**config.mk**
```make
export PLATFORM = ihp-sg13g2
export DESIGN_NAME = mux_select_arbiter
export DESIGN_NICKNAME = d
export VERILOG_FILES = /design/src/rtl/mux_select_arbiter.sv
export SDC_FILE = /design/constraint.sdc
export NUM_CORES = 1
export LEC_CHECK = 0
export ABC_AREA = 1
export BUFFER_PORTS_ARGS = -buffer_cell sg13g2_buf_2
export CORE_AREA = 18 18 81 84
export CTS_CLUSTER_SIZE = 4
export DETAILED_ROUTE_END_ITERATION = 7
export DIE_AREA = 0 0 99 102
export MAX_ROUTING_LAYER = Metal4
export PLACE_DENSITY = 0.51
export SYNTH_ARGS = -nofsm -noshare
export SYNTH_HDL_FRONTEND = slang
export SYNTH_SLANG_ARGS = --single-unit
```
**constraint.sdc**
```tcl
create_clock -name clk -period 1.6 [get_ports clk]
set_input_delay 0.32 -clock clk [delete_from_list [all_inputs] [get_ports clk]]
set_output_delay 0.32 -clock clk [all_outputs]
set_load 0.02 [all_outputs]
```
**src/rtl/mux_select_arbiter.sv**
```systemverilog
// Round-robin select arbiter for a downstream 4:1 mux: registered select/grant/valid, one idle cycle between grants.
// Optional hold-time limit with forced release and timeout pulse is enabled by defining ARB_TIMEOUT_EN.
module mux_select_arbiter #(
    parameter int unsigned MAX_HOLD = 8
) (
    input  logic       clk,
    input  logic       rst_n,
    input  logic [3:0] req,
    input  logic       done,
    output logic [1:0] select,
    output logic [3:0] grant,
    output logic       valid,
    output logic       timeout
);

    typedef enum logic {
        S_IDLE  = 1'b0,
        S_GRANT = 1'b1
    } state_t;

    state_t     r_state;
    logic [1:0] r_select;
    logic [1:0] r_ptr;
    logic [3:0] r_grant;
    logic       r_valid;

    logic [1:0] w_pick;
    logic       w_normal_rel;
    logic       w_force;
    logic       w_release;

    // First requester at or after the round-robin pointer, wrapping modulo 4.
    function automatic logic [1:0] f_scan(input logic [3:0] req_v, input logic [1:0] start);
        logic [1:0] idx;
        logic [1:0] res;
        logic       found;
        res   = start;
        found = 1'b0;
        for (int k = 0; k < 4; k++) begin
            idx = start + k[1:0];
            if (!found && req_v[idx]) begin
                res   = idx;
                found = 1'b1;
            end
        end
        return res;
    endfunction

    function automatic logic [3:0] f_onehot(input logic [1:0] idx);
        return 4'b0001 << idx;
    endfunction

    if (MAX_HOLD < 2 || MAX_HOLD > 15) begin : g_bad_max_hold
        $error("mux_select_arbiter: MAX_HOLD must be in 2..15");
    end

    assign w_pick       = f_scan(req, r_ptr);
    assign w_normal_rel = done || !req[r_select];
    assign w_release    = w_normal_rel || w_force;

`ifdef ARB_TIMEOUT_EN
    localparam logic [3:0] HOLD_LAST = 4'(MAX_HOLD - 1);

    logic [3:0] r_hold;
    logic       r_timeout;

    assign w_force = (r_state == S_GRANT) && (r_hold == HOLD_LAST) && !w_normal_rel;

    // Hold counter runs only while granted; timeout pulses for the cycle after a forced release.
    always_ff @(posedge clk or negedge rst_n) begin
        if (!rst_n) begin
            r_hold    <= 4'd0;
            r_timeout <= 1'b0;
        end else begin
            r_timeout <= w_force;
            if (r_state == S_GRANT) begin
                r_hold <= r_hold + 4'd1;
            end else begin
                r_hold <= 4'd0;
            end
        end
    end

    assign timeout = r_timeout;
`else
    assign w_force = 1'b0;
    assign timeout = 1'b0;
`endif

    // Arbitration FSM; the pointer advances past the owner on every release so a re-request loses priority.
    always_ff @(posedge clk or negedge rst_n) begin
        if (!rst_n) begin
            r_state  <= S_IDLE;
            r_select <= 2'd0;
            r_ptr    <= 2'd0;
            r_grant  <= 4'd0;
            r_valid  <= 1'b0;
        end else begin
            case (r_state)
                S_IDLE: begin
                    if (|req) begin
                        r_state  <= S_GRANT;
                        r_select <= w_pick;
                        r_grant  <= f_onehot(w_pick);
                        r_valid  <= 1'b1;
                    end else begin
                        r_grant <= 4'd0;
                        r_valid <= 1'b0;
                    end
                end
                S_GRANT: begin
                    if (w_release) begin
                        r_state <= S_IDLE;
                        r_grant <= 4'd0;
                        r_valid <= 1'b0;
                        r_ptr   <= r_select + 2'd1;
                    end else begin
                        r_grant <= f_onehot(r_select);
                        r_valid <= 1'b1;
                    end
                end
                default: begin
                    r_state <= S_IDLE;
                    r_grant <= 4'd0;
                    r_valid <= 1'b0;
                end
            endcase
        end
    end

    assign select = r_select;
    assign grant  = r_grant;
    assign valid  = r_valid;

endmodule

```
* Yosys cells after proc, flatten, opt, wreduce, memory -nomap -nowiden
Cells that the tools add are included.
Word-level totals: bits in registers 9, latch bits 0, bits in writable memories 0, bits in read-only memories 0, input bits 7, output and inout port bits 8, word-level logic and storage cells 49, memories kept 0
Cells by class: $add $sub $neg 4, multiply operators 0, div/mod/pow operators 0, magnitude comparators 5, eq/ne operators 0, shift-type cells 2, muxes and demuxes 22, bitwise logic cells 1, reductions and logical operators 11
Operator list (count):
- $lt A2 B3 Y1 const B | 5
- $bmux W1 S2 | 5
- $mux W1 | 10
- $mux W4 | 2
- $pmux W4 S2 | 1
- $shl A1 B2 Y4 const A | 2
- $mux W2 | 3
- $add A2 B1 Y2 const B | 2
- $add A2 B2 Y2 const B | 2
- $logic_not A1 Y1 | 4
- $reduce_and A2 Y1 | 2
- $reduce_or A4 Y1 | 1
- $logic_and A1 B1 Y1 | 3
- $pmux W1 S2 | 1
- $logic_or A1 B1 Y1 | 1
- $not A1 Y1 | 1

* Logic depth before layout (Yosys ltp)
Gate-level depths: netlist of run 1.
word-level depth 15, depth in mapped cells 13, gate-level depth less buffers 13

* Worst setup path after synthesis of run 1
No wires, ideal clock.
path kind input to register, start point input port req[1], end point register r_grant[0] (netlist: grant[0]), setup time 117 ps, data arrival time 960 ps, required time 1483 ps, path slack 523 ps, cell stages on the path 10, path buffers 0, cell sequence inv_1 > nor2_1 > nor2_1 > nand2_1 > nor2b_2 > nand2_1 > nand3_1 > a21oi_2 > nand3_1 > nand2_1
On the way: longest elaborated chain between the ends 15, elaborated cells between the ends (all ways) 29, those cells by class 1 x shift; 19 x mux; 9 x reduce/logical
RTL lines:
- start: declaration | line 8 | input logic [3:0] req,
- $bmux W1 S2 | line 41 | if (!found && req_v[idx]) begin
- $mux W1 (not written as such) | line 41
- $mux W1 | line 41
- $logic_not A1 Y1 | line 41
- $logic_and A1 B1 Y1 | line 41
- $mux W1 | line 41
- $logic_not A1 Y1 | line 41
- $logic_and A1 B1 Y1 | line 41
- $mux W1 | line 41
- $logic_not A1 Y1 | line 41
- $logic_and A1 B1 Y1 | line 41
- $mux W2 | line 41
- $shl A1 B2 Y4 | line 50 | return 4'b0001 << idx;
- $mux W4 | line 101 | if (|req) begin
- $pmux W4 S2 * | line 99 | case (r_state)
- end signal: assignment | line 104 | r_grant <= f_onehot(w_pick);
- end signal: assignment | line 118 | r_grant <= f_onehot(r_select);
- end: declaration | line 24 | logic [3:0] r_grant;
Every way passes the cells marked *; elsewhere a longest branch is shown, timed or not. The select of a mux whose other input is x is not followed. A chain may end at the register's enable or synchronous reset.

* Final worst setup path of run 1
start point register r_ptr[0], end point register r_grant[2] (netlist: grant[2])
On the way: longest elaborated chain between the ends 15, elaborated cells between the ends (all ways) 26, those cells by class 3 x add/sub; 1 x shift; 16 x mux; 6 x reduce/logical
RTL lines:
- start: declaration | line 23 | logic [1:0] r_ptr;
- start signal: assignment | line 116 | r_ptr <= r_select + 2'd1;
- branches (longest 11 deep; another with $add A2 B1 Y2)
- $mux W2 * | line 41
- $shl A1 B2 Y4 * | line 50
- $mux W4 * | line 101
- $pmux W4 S2 * | line 99
Every way passes the cells marked *. The select of a mux whose other input is x is not followed.

==> results of run 1 <==
[cell families after synthesis]
family                    count (synthesis)  share of synthesized area
and+or+nand+nor                          77                      0.467
buffers and inverters                    12                     0.0970
AOI/OAI and AO/OA                         9                     0.0720
DFF                                       9                      0.337
xor gates and xnor gates                  2                     0.0222
other                                     1                    0.00554
[worst min-delay path by stage]
stage,to,slack [ps],cells past startpoint
floorplan,r_ptr[1],360,3
detailed placement,valid,340,2
CTS,r_ptr[0],330,1
global placement,valid,350,2
global route,r_ptr[0],310,1
finish,r_ptr[0],330,1
[area by class of cell]
type                            count  area (um2)
Tie cell                            1        7.26
Clock buffer                        3        27.2
Inverter                            9        50.8
Timing Repair Buffer               16         140
Sequential cell                     9         441
Multi-Input combinational cell     88         735
Fill cell                         284        2600
Clock inverter                      1        5.44
[power groups by stage]
stage | clock [mW] | sequential (mW) | combinational [mW]
2_1_floorplan | 0 | 0.514 | 0.562
6_report | 0.0870 | 0.505 | 0.672
3_5_place_dp | 0 | 0.512 | 0.673
5_1_grt | 0.103 | 0.517 | 0.766
3_3_place_gp | 0 | 0.512 | 0.667
4_1_cts | 0.0877 | 0.508 | 0.674
[synth_stat cells]
master | instances | area (um2)
a21o_1 | 1 | 12.7
a21oi_1 | 2 | 18.1
a21oi_2 | 1 | 14.5
a22oi_1 | 2 | 21.7
buf_1 | 1 | 7.26
buf_16 | 1 | 45.4
buf_8 | 1 | 23.6
dfrbpq_1 | 9 | 441
inv_1 | 8 | 43.5
inv_2 | 1 | 7.26
nand2_1 | 49 | 356
nand2_2 | 5 | 54.4
nand3_1 | 12 | 109
nor2_1 | 7 | 50.8
nor2_2 | 1 | 10.9
nor2b_1 | 1 | 9.07
nor2b_2 | 1 | 12.7
nor3_1 | 1 | 9.07
o21ai_1 | 3 | 27.2
tielo | 1 | 7.26
xnor2_1 | 1 | 14.5
xor2_1 | 1 | 14.5
[metrics by stage]
step | hold WS [ps] | power, mW | cell area [um2] | util
CTS | 331 | 1.27 | 1410 | 0.351
detailed placement | 339 | 1.18 | 1370 | 0.343
finish | 332 | 1.26 | 1410 | 0.351
global placement | 351 | 1.18 | 1370 | 0.343
global route | 312 | 1.39 | 1410 | 0.351
floorplan | 356 | 1.08 | 1310 | -
[layer usage]
metal	vias up	GRT usage	share of wire	wire length [um]
Metal1	385	-	-	-
Metal3	5	0.0494	0.39	961
Metal2	296	0.0997	0.59	1450
Metal4	0	0	0.0099	24
Metal5	-	-	0	0
[sequential cells by signal, indices dropped and copies added (netlist names)]
signal  flops
valid       1
r_ptr       2
grant       4
select      2
==> results by group, run 1 <==
Synth
  • Post-Syn Area: around 0.0013 mm2
  • FF+latch count, synth: 9
  • Syn_nets: around 120
  • Synth Area per Inst: roughly 12 um2
  • Post-Syn Instances: between 100 and 150
  • Netlist cell types: 22
  • Synth warnings: 1
  • Register area share after synthesis: 0.337

Detailed routing
  • Via count: around 700
  • Drt first-iter violations: 26
  • DR pass1 iterations: 4
  • Final WL: roughly 2400 um
  • Average wire per cell in the routed design: 19.2 um
  • Final ANT Viol Nets: 0
  • Drt drc: 0
  • Via-to-Cell Ratio: 5.40

STA
  • Clock skew: ~2.1 ps
  • Period minus WS final: between 1000 and 1500 ps
  • Rel. slew slack: 0.922
  • Slew Viols, Final: 0
  • Final worst setup slack: between 200 and 250 ps
  • Pins over their fanout limit: 0
  • RSZ-0062 raised after global routing: false
  • Peak Freq: about 740 MHz
  • Worst-Margin Slew: between 150 and 200 ps
  • Crit share post-route: 0.847
  • Setup Viol. Count Final: 0
  • Setup TNS: 0 ps
  • Hold Violations, Final: 0

Finish
  • Ant. Diodes: 0
  • Post-layout nets: approximately 140
  • Most frequent cells in the layout: nand2_1, buf_2, nand3_1, inv_1, dfrbpq_1
  • Most common cell after layout, fill and taps aside: nand2_1
  • Area growth from synthesis to layout: 7.34%
  • Share of cells above drive strength 1: 0.197
  • Cell Count, Final, Fillers Out: approximately 130

Critical path
  • CP Launch Type: flop
  • Register-to-register setup slack: 240 ps
  • Worst setup EP type: flop
  • Worst-path maximum fanout: 8
  • Critical path depth: 10
  • Worst path slowest cell: dfrbpq_1
  • Kind of cell adding the most delay to the critical path: simple AND/OR/NAND/NOR gates
  • Reg-to-Reg End: grant[2]
  • End point of the critical path: grant[2]
  • Crit Path Class: reg -> reg
  • Cell mode on critical path: nand2_1
  • Worst reg2reg path depth: 10
  • Worst EP required: approximately 1700 ps
  • Worst setup path start: r_ptr[0]
  • Largest stage delay on the critical path: a little under 300 ps
  • Crit path buf inv count: 1
  • FF-to-FF Start: r_ptr[0]
  • Cell Chain, Critical Path: buf_1 -> xnor2_1 -> nand2_1 -> nand2_1 -> nand3_1 -> nand3_1 -> nand3_1 -> nand2_2 -> nand2_1 -> nand2_1
  • Arrival time of the worst setup path: between 1000 and 1500 ps

Die
  • Die X: 99 um
  • Die area: 0.0101 mm2
  • Row count: 17
  • Initial core utilization: 0.327
  • Chip height: between 100 and 150 um
  • Tap Count: 0
  • Io pins: 15
  • Core box area: approximately 0.0040 mm2

Pwr
  • Sw power: ~0.54 mW
  • Clock power share: 0.069
  • Static Leak: ~160 nW
  • Int Power: just over 0.7 mW
  • Reg power frac: 0.399
  • VDD IR max: a little over 0.007 V
  • Sw Share: 0.427
  • Comb power frac: 0.532
  • Pwr Density: 899 mW/mm2

Place
  • Post-DP HPWL: 2020 um
  • IO Port Bufs: 13
  • Placed Instances: 123
  • Dpl ws: 263 ps
  • Gpl congestion: 0.555

Clock network
  • Clock latency on the worst-skew pair: 160 ps
  • Number of CTS-inserted buffers: 3
  • Post-CTS Resized: 0
  • Setup Fix Bufs, Post-CTS: 0
  • Root buf cell: buf_2
  • Clk sinks: 9
  • Deepest clock path buffer count: 2
  • Htree depth: 1
  • Hold-fix buffers, CTS: 0
  • CTS tree: done
  • Clk slew on worst S/H paths: ~50 ps

Run status
  • Status: finished, final reports clean

GRT
  • Largest net degree at the start of global routing: 9
  • Grt total ovfl: 0
  • Global-route wire length before repair: between 3000 and 4000 um
  • Initial antenna violation count: 0
  • GRT Util Overall: 0.0497
  • Vias in the first global route: between 600 and 700

Run
  • MaxCap Viol Count: 0

Worst hold path
  • Hold Crit Class: in -> async
(Power assumes the default switching activity.)
==> inputs of run 2 (changes only) <==
--- a/config.mk
+++ b/config.mk
@@ -5,14 +5,14 @@
 export SDC_FILE = /design/constraint.sdc
 export NUM_CORES = 1
 export LEC_CHECK = 0
-export ABC_AREA = 1
+export ABC_AREA = 0
 export BUFFER_PORTS_ARGS = -buffer_cell sg13g2_buf_2
 export CORE_AREA = 18 18 81 84
 export CTS_CLUSTER_SIZE = 4
 export DETAILED_ROUTE_END_ITERATION = 7
 export DIE_AREA = 0 0 99 102
 export MAX_ROUTING_LAYER = Metal4
-export PLACE_DENSITY = 0.51
+export PLACE_DENSITY = 0.42
 export SYNTH_ARGS = -nofsm -noshare
 export SYNTH_HDL_FRONTEND = slang
 export SYNTH_SLANG_ARGS = --single-unit
==> constraint.sdc (replaced) <==
create_clock -name clk -period 1.4 [get_ports clk]
set_input_delay 0.28 -clock clk [delete_from_list [all_inputs] [get_ports clk]]
set_output_delay 0.28 -clock clk [all_outputs]
set_load 0.02 [all_outputs]
==> run 2 against run 1 <==
  * Count of clock-buffer cells in the layout unchanged
  * Global-route usage down 1.1 points
  * Sequential power up 19%
  * Wire length down 21%
  * Critical path type is now in -> reg
  * Highest routed layer unchanged
  * Cell count down 40%
  * Clock skew about the same
  * Sequential cell count unchanged
  * Power down 12%
  * Core utilization down 6.8 points
==> results by group, run 2 <==
Place
  • IO Port Bufs: 13
  • Gpl congestion: a little under 0.6
  • Area after DPL: between 0.001 and 0.0015 mm2
  • Placed Instances: just over 70
  • Dpl ws: around 170 ps
  • Post-DP HPWL: ~1500 um

Clock network
  • Clk slew on worst S/H paths: roughly 50 ps
  • Root buf cell: buf_2
  • Setup Fix Bufs, Post-CTS: 0
  • Number of CTS-inserted buffers: 3
  • Post-CTS Resized: 0
  • Htree depth: 1
  • CTS tree: done
  • Clock latency on the worst-skew pair: 150 ps
  • Hold-fix buffers, CTS: 0
  • Deepest clock path buffer count: 2
  • Clk sinks: 9

Pwr
  • VDD IR max: ~0.0015 V
  • Clock power share: 0.084
  • Sw Share: 0.300
  • Pwr Density: approximately 990 mW/mm2
  • Comb power frac: 0.378
  • Sw power: about 0.34 mW
  • Static Leak: around 180 nW
  • Int Power: around 0.8 mW
  • Reg power frac: 0.538

Finish
  • Largest register FFs: 4
  • Cell Count, Final, Fillers Out: 76
  • Ant. Diodes: 0
  • Area growth from synthesis to layout: 16.2%
  • Area of the multi-input gates: 494 um2
  • Reg area: about 440 um2
  • Most common cell after layout, fill and taps aside: buf_2
  • Post-layout nets: 84
  • Share of cells above drive strength 1: 0.237
  • Most frequent cells in the layout: buf_2, dfrbpq_1, inv_1, o21ai_1, nand2b_1
  • Fillers: approximately 290
  • Final Cell Area: 0.00113 mm2

Synth
  • Register area share after synthesis: 0.452
  • Post-Syn Area: ~980 um2
  • Syn_nets: 65
  • Synth cell count leaders: dfrbpq_1, o21ai_1, inv_1, nand2b_1, a21o_1
  • Synth Area per Inst: ~17 um2
  • Post-Syn Instances: 58
  • Leading area contributor after synthesis: dfrbpq_1
  • Largest cells by area after synthesis: dfrbpq_1, o21ai_1, a21o_1
  • Area share of the largest cell type after synthesis: 0.452
  • FF+latch count, synth: 9
  • Main synth FF type: dfrbpq_1
  • Netlist cell types: 24
  • Synth warnings: 1
  • Top-count cell post-synth: dfrbpq_1

Die
  • Chip height: approximately 100 um
  • Row count: 17
  • Initial core utilization: 0.243
  • Core box area: 0.00401 mm2
  • Io pins: 15
  • Die area: 0.0101 mm2
  • Die X: between 90 and 100 um
  • Tap Count: 0

Critical path
  • Worst setup EP type: flop
  • Worst EP required: roughly 1400 ps
  • Register-to-register setup slack: about 340 ps
  • Arrival time of the worst setup path: between 1000 and 1500 ps
  • Crit Path Class: in -> reg
  • Worst-path maximum fanout: 8
  • CP Launch Type: primary input

Run
  • MaxCap Viol Count: 0

STA
  • Peak Freq: 938 MHz
  • Hold Violations, Final: 0
  • RSZ-0062 raised after global routing: false
  • Setup TNS: 0 ps
  • Rel. slew slack: 0.863
  • Slew Viols, Final: 0
  • Clock skew: around 2.2 ps
  • Crit share post-route: 0.762
  • WHS: about 330 ps
  • Final worst setup slack: 334 ps
  • Period minus WS final: roughly 1100 ps
  • Worst-Margin Slew: roughly 340 ps
  • Pins over their fanout limit: 0
  • Setup Viol. Count Final: 0

Detailed routing
  • Via-to-Cell Ratio: around 6.2
  • Via count: 472
  • Drt first-iter violations: between 40 and 50
  • Final ANT Viol Nets: 0
  • DR pass1 iterations: 4
  • Final WL: about 1900 um
  • Average wire per cell in the routed design: 25.1 um
  • Drt drc: 0

GRT
  • Vias in the first global route: 496
  • Grt total ovfl: 0
  • GRT Util Overall: 0.0389
  • Initial antenna violation count: 0
  • Global-route wire length before repair: around 3200 um
  • Largest net degree at the start of global routing: 9

Worst hold path
  • Hold Crit Class: in -> async

Run status
  • Status: finished, final reports clean
==> run 2: power groups by stage <==
stage	clock network (mW)	registers (mW)	logic, mW
3_5_place_dp	0	0.606	0.429
6_report	0.0943	0.601	0.422
5_1_grt	0.107	0.617	0.464
2_1_floorplan	0	0.632	0.256
3_3_place_gp	0	0.608	0.432
4_1_cts	0.0969	0.604	0.426
==> run 2: cell families after synthesis <==
family / after synthesis / synth area share
simple gates: 23 / 0.243
compound gates: 14 / 0.151
buf+inv: 6 / 0.0353
flops: 9 / 0.452
xor+xnor: 1 / 0.0149
mux: 4 / 0.0967
other cells: 1 / 0.00743
==> run 2: worst max-delay path, stage by stage <==
cell,delay [ps]
buf_2,100
nor2b_1,100
a21o_1,110
a221oi_1,320
a21o_1,190
==> run 2: layout make-up <==
class | count | area share
multi-input combinational | 42 | 0.435
sequential | 9 | 0.389
timing repair buffer | 15 | 0.117
clock buffer | 3 | 0.0240
inverter | 5 | 0.0240
tie | 1 | 0.00640
clock inverter | 1 | 0.00480
==> run 2: final timing paths <==
path	start	cells past startpoint	end
max in group asynchronous	rst_n	2	grant[1]
setup reg to reg	r_ptr[1]	4	grant[1]
setup / recovery	req[2]	5	grant[1]
hold reg to reg	r_ptr[0]	1	r_ptr[0]
min in group clk	req[2]	3	grant[2]
hold / removal	rst_n	1	r_ptr[1]
==> run 2: per-stage QoR <==
step / utilization / power (mW)
2_1_floorplan: - / 0.888
3_3_place_gp: 0.275 / 1.04
3_5_place_dp: 0.275 / 1.04
4_1_cts: 0.283 / 1.13
5_1_grt: 0.283 / 1.19
6_report: 0.283 / 1.12
==> run 2: per-layer routing <==
metal / up-vias / global-route usage / wire length [um]
Metal3: 8 / 0.0446 / 921
Metal5: - / - / 0
Metal2: 213 / 0.0705 / 959
Metal1: 251 / - / -
Metal4: 0 / 0 / 31
==> inputs of run 3 (changes only) <==
--- a/config.mk
+++ b/config.mk
@@ -5,14 +5,14 @@
 export SDC_FILE = /design/constraint.sdc
 export NUM_CORES = 1
 export LEC_CHECK = 0
-export ABC_AREA = 0
+export ABC_AREA = 1
 export BUFFER_PORTS_ARGS = -buffer_cell sg13g2_buf_2
 export CORE_AREA = 18 18 81 84
 export CTS_CLUSTER_SIZE = 4
 export DETAILED_ROUTE_END_ITERATION = 7
 export DIE_AREA = 0 0 99 102
 export MAX_ROUTING_LAYER = Metal4
-export PLACE_DENSITY = 0.42
+export PLACE_DENSITY = 0.51
 export SYNTH_ARGS = -nofsm -noshare
 export SYNTH_HDL_FRONTEND = slang
 export SYNTH_SLANG_ARGS = --single-unit
==> constraint.sdc (replaced) <==
create_clock -name clk -period 1 [get_ports clk]
set_input_delay 0.2 -clock clk [delete_from_list [all_inputs] [get_ports clk]]
set_output_delay 0.2 -clock clk [all_outputs]
set_load 0.02 [all_outputs]
==> run 3 against run 2 <==
  * The flow now finishes with violations (negative setup slack)
  * Final area is 47% higher
  * Hold slack lost 120 ps
  * Global-route usage increased by 1.6 points
==> results by group, run 3 (synthesis results as in run 1) <==
Finish
  • Most frequent cells in the layout: nand2_1, buf_1, buf_2, nand2_2, nand3_1
  • Fillers: between 200 and 300
  • Most common cell after layout, fill and taps aside: nand2_1
  • Area growth from synthesis to layout: 27.1%
  • Ant. Diodes: 0
  • Share of cells above drive strength 1: 0.281
  • Largest register FFs: 4
  • Post-layout nets: 161
  • Reg area: around 440 um2
  • Final core occ: 0.415
  • Area of the multi-input gates: roughly 780 um2

GRT
  • Largest net degree at the start of global routing: 9
  • Grt total ovfl: 0
  • Global-route wire length before repair: approximately 4400 um
  • GRT Util Overall: 0.0544
  • Vias in the first global route: between 700 and 800
  • Initial antenna violation count: 0

Run
  • MaxCap Viol Count: 0

Place
  • IO Port Bufs: 13
  • Dpl ws: -184 ps
  • Post-DP HPWL: roughly 2100 um
  • Gpl congestion: between 0.5 and 0.6

Die
  • Initial core utilization: 0.327
  • Die area: between 0.01 and 0.015 mm2
  • Tap Count: 0
  • Row count: 17
  • Chip height: between 100 and 150 um
  • Core box area: ~0.004 mm2
  • Io pins: 15
  • Die X: slightly below 100 um

STA
  • Hold Violations, Final: 0
  • Setup Viol. Count Final: 6
  • Worst-Margin Slew: about 160 ps
  • Period minus WS final: between 1000 and 1500 ps
  • Slew Viols, Final: 0
  • Clock skew: between 2 and 3 ps
  • Pins over their fanout limit: 0
  • Final worst setup slack: -220 ps
  • Crit share post-route: 1.22
  • Peak Freq: between 800 and 900 MHz
  • Rel. slew slack: 0.936
  • RSZ-0062 raised after global routing: true

Pwr
  • VDD IR max: approximately 0.014 V
  • Clock power share: 0.059
  • Sw Share: 0.421
  • Comb power frac: 0.603
  • Int Power: 1.36 mW
  • Reg power frac: 0.339
  • Pwr Density: between 1000 and 1500 mW/mm2
  • Static Leak: between 150 and 200 nW
  • Sw power: 0.989 mW

Critical path
  • Arrival time of the worst setup path: about 1300 ps
  • Crit Path Class: reg -> reg
  • Worst EP required: about 1000 ps
  • Worst-path maximum fanout: 8
  • CP Launch Type: flop
  • Worst setup EP type: flop

Clock network
  • Htree depth: 1
  • Hold-fix buffers, CTS: 0
  • Deepest clock path buffer count: 2
  • Clock latency on the worst-skew pair: between 150 and 200 ps
  • Clk slew on worst S/H paths: about 50 ps
  • Clk sinks: 9
  • Number of CTS-inserted buffers: 3
  • CTS tree: done
  • Root buf cell: buf_2

Detailed routing
  • Via count: 784
  • Final ANT Viol Nets: 0
  • Final WL: 2630 um
  • Via-to-Cell Ratio: between 5 and 6
  • Average wire per cell in the routed design: between 15 and 20 um
  • Drt first-iter violations: 42
  • DR pass1 iterations: 4
  • Drt drc: 0

Run status
  • Status: complete, but fails checks
  • Failing checks: negative setup slack

Worst hold path
  • Hold Crit Class: in -> async
==> run 3: changes by cell type in the layout (fill, tap and decap cells not counted), moves of 3 or more <==
cell	delta
o21ai_1	-3
nand2b_1	-5
nand2_2	+16
nor2_1	+3
nand4_1	-3
and4_1	-3
nand3_1	+11
a21o_1	-3
buf_1	+24
nor2_2	+3
nand2_1	+38
==> run 3: cell type report <==
class,count,share of cell area
Clock inverter,1,0.00327
Tie cell,1,0.00436
Sequential cell,9,0.266
Clock buffer,3,0.0163
Timing Repair Buffer,42,0.209
Multi-Input combinational cell,88,0.469
Inverter,9,0.0316
==> run 3: path summary, 6_finish.rpt <==
kind | slack [ps] | from | depth (start not counted) | endpoint
min in group clk | 260 | done | 3 | valid
min reg2reg | 350 | valid | 2 | valid
min | 200 | rst_n | 1 | valid
max | -220 | r_ptr[0] | 11 | grant[2]
max reg2reg | -220 | r_ptr[0] | 11 | grant[2]
max in group asynchronous | 610 | rst_n | 2 | select[1]
==> run 3: metal layers <==
layer	vias up	wire, um	GRT usage	part of all wire
Metal1	436	-	-	-
Metal2	332	1570	0.110	0.60
Metal3	16	978	0.0517	0.37
Metal4	0	75	0.00235	0.029
Metal5	-	0	-	0
==> run 3: per-stage QoR <==
stage	instances	hold slack [ps]	area, um2	power [mW]	setup TNS [ps]
after floorplan	110	297	1340	1.77	-30.1
after global placement	145	338	1560	2.09	-956
after detailed placement	145	345	1560	2.10	-1030
after CTS	152	197	1620	2.27	-963
after global routing	153	191	1670	2.57	-1950
final	153	203	1670	2.35	-1190
==> run 3: repair_timing <==
item | 4_1_cts | 5_1_grt
setup endpoints to repair | 6 | 8
setup buffers | 3 | 1
cloned | 0 | 0
pin swaps | 2 | 1
resized for setup | 3 | 7
==> run 3: power by group through the flow <==
stage,clock network [mW],registers [mW],logic [mW]
final,0.138,0.794,1.41
after global routing,0.157,0.814,1.60
after CTS,0.144,0.794,1.33
after detailed placement,0,0.806,1.29
after global placement,0,0.804,1.29
after floorplan,0,0.826,0.940
==> run 3: critical path, stage by stage, from the launching register on <==
cell and delay (ps):
dfrbpq_2 250, buf_2 110, nor2_1 40, nor2_2 80, nand2_1 80, nand2_2 60
nand3_1 110, nand3_1 70, nand3_1 140, nand2_2 70, nand2_1 50, nand2_1 40
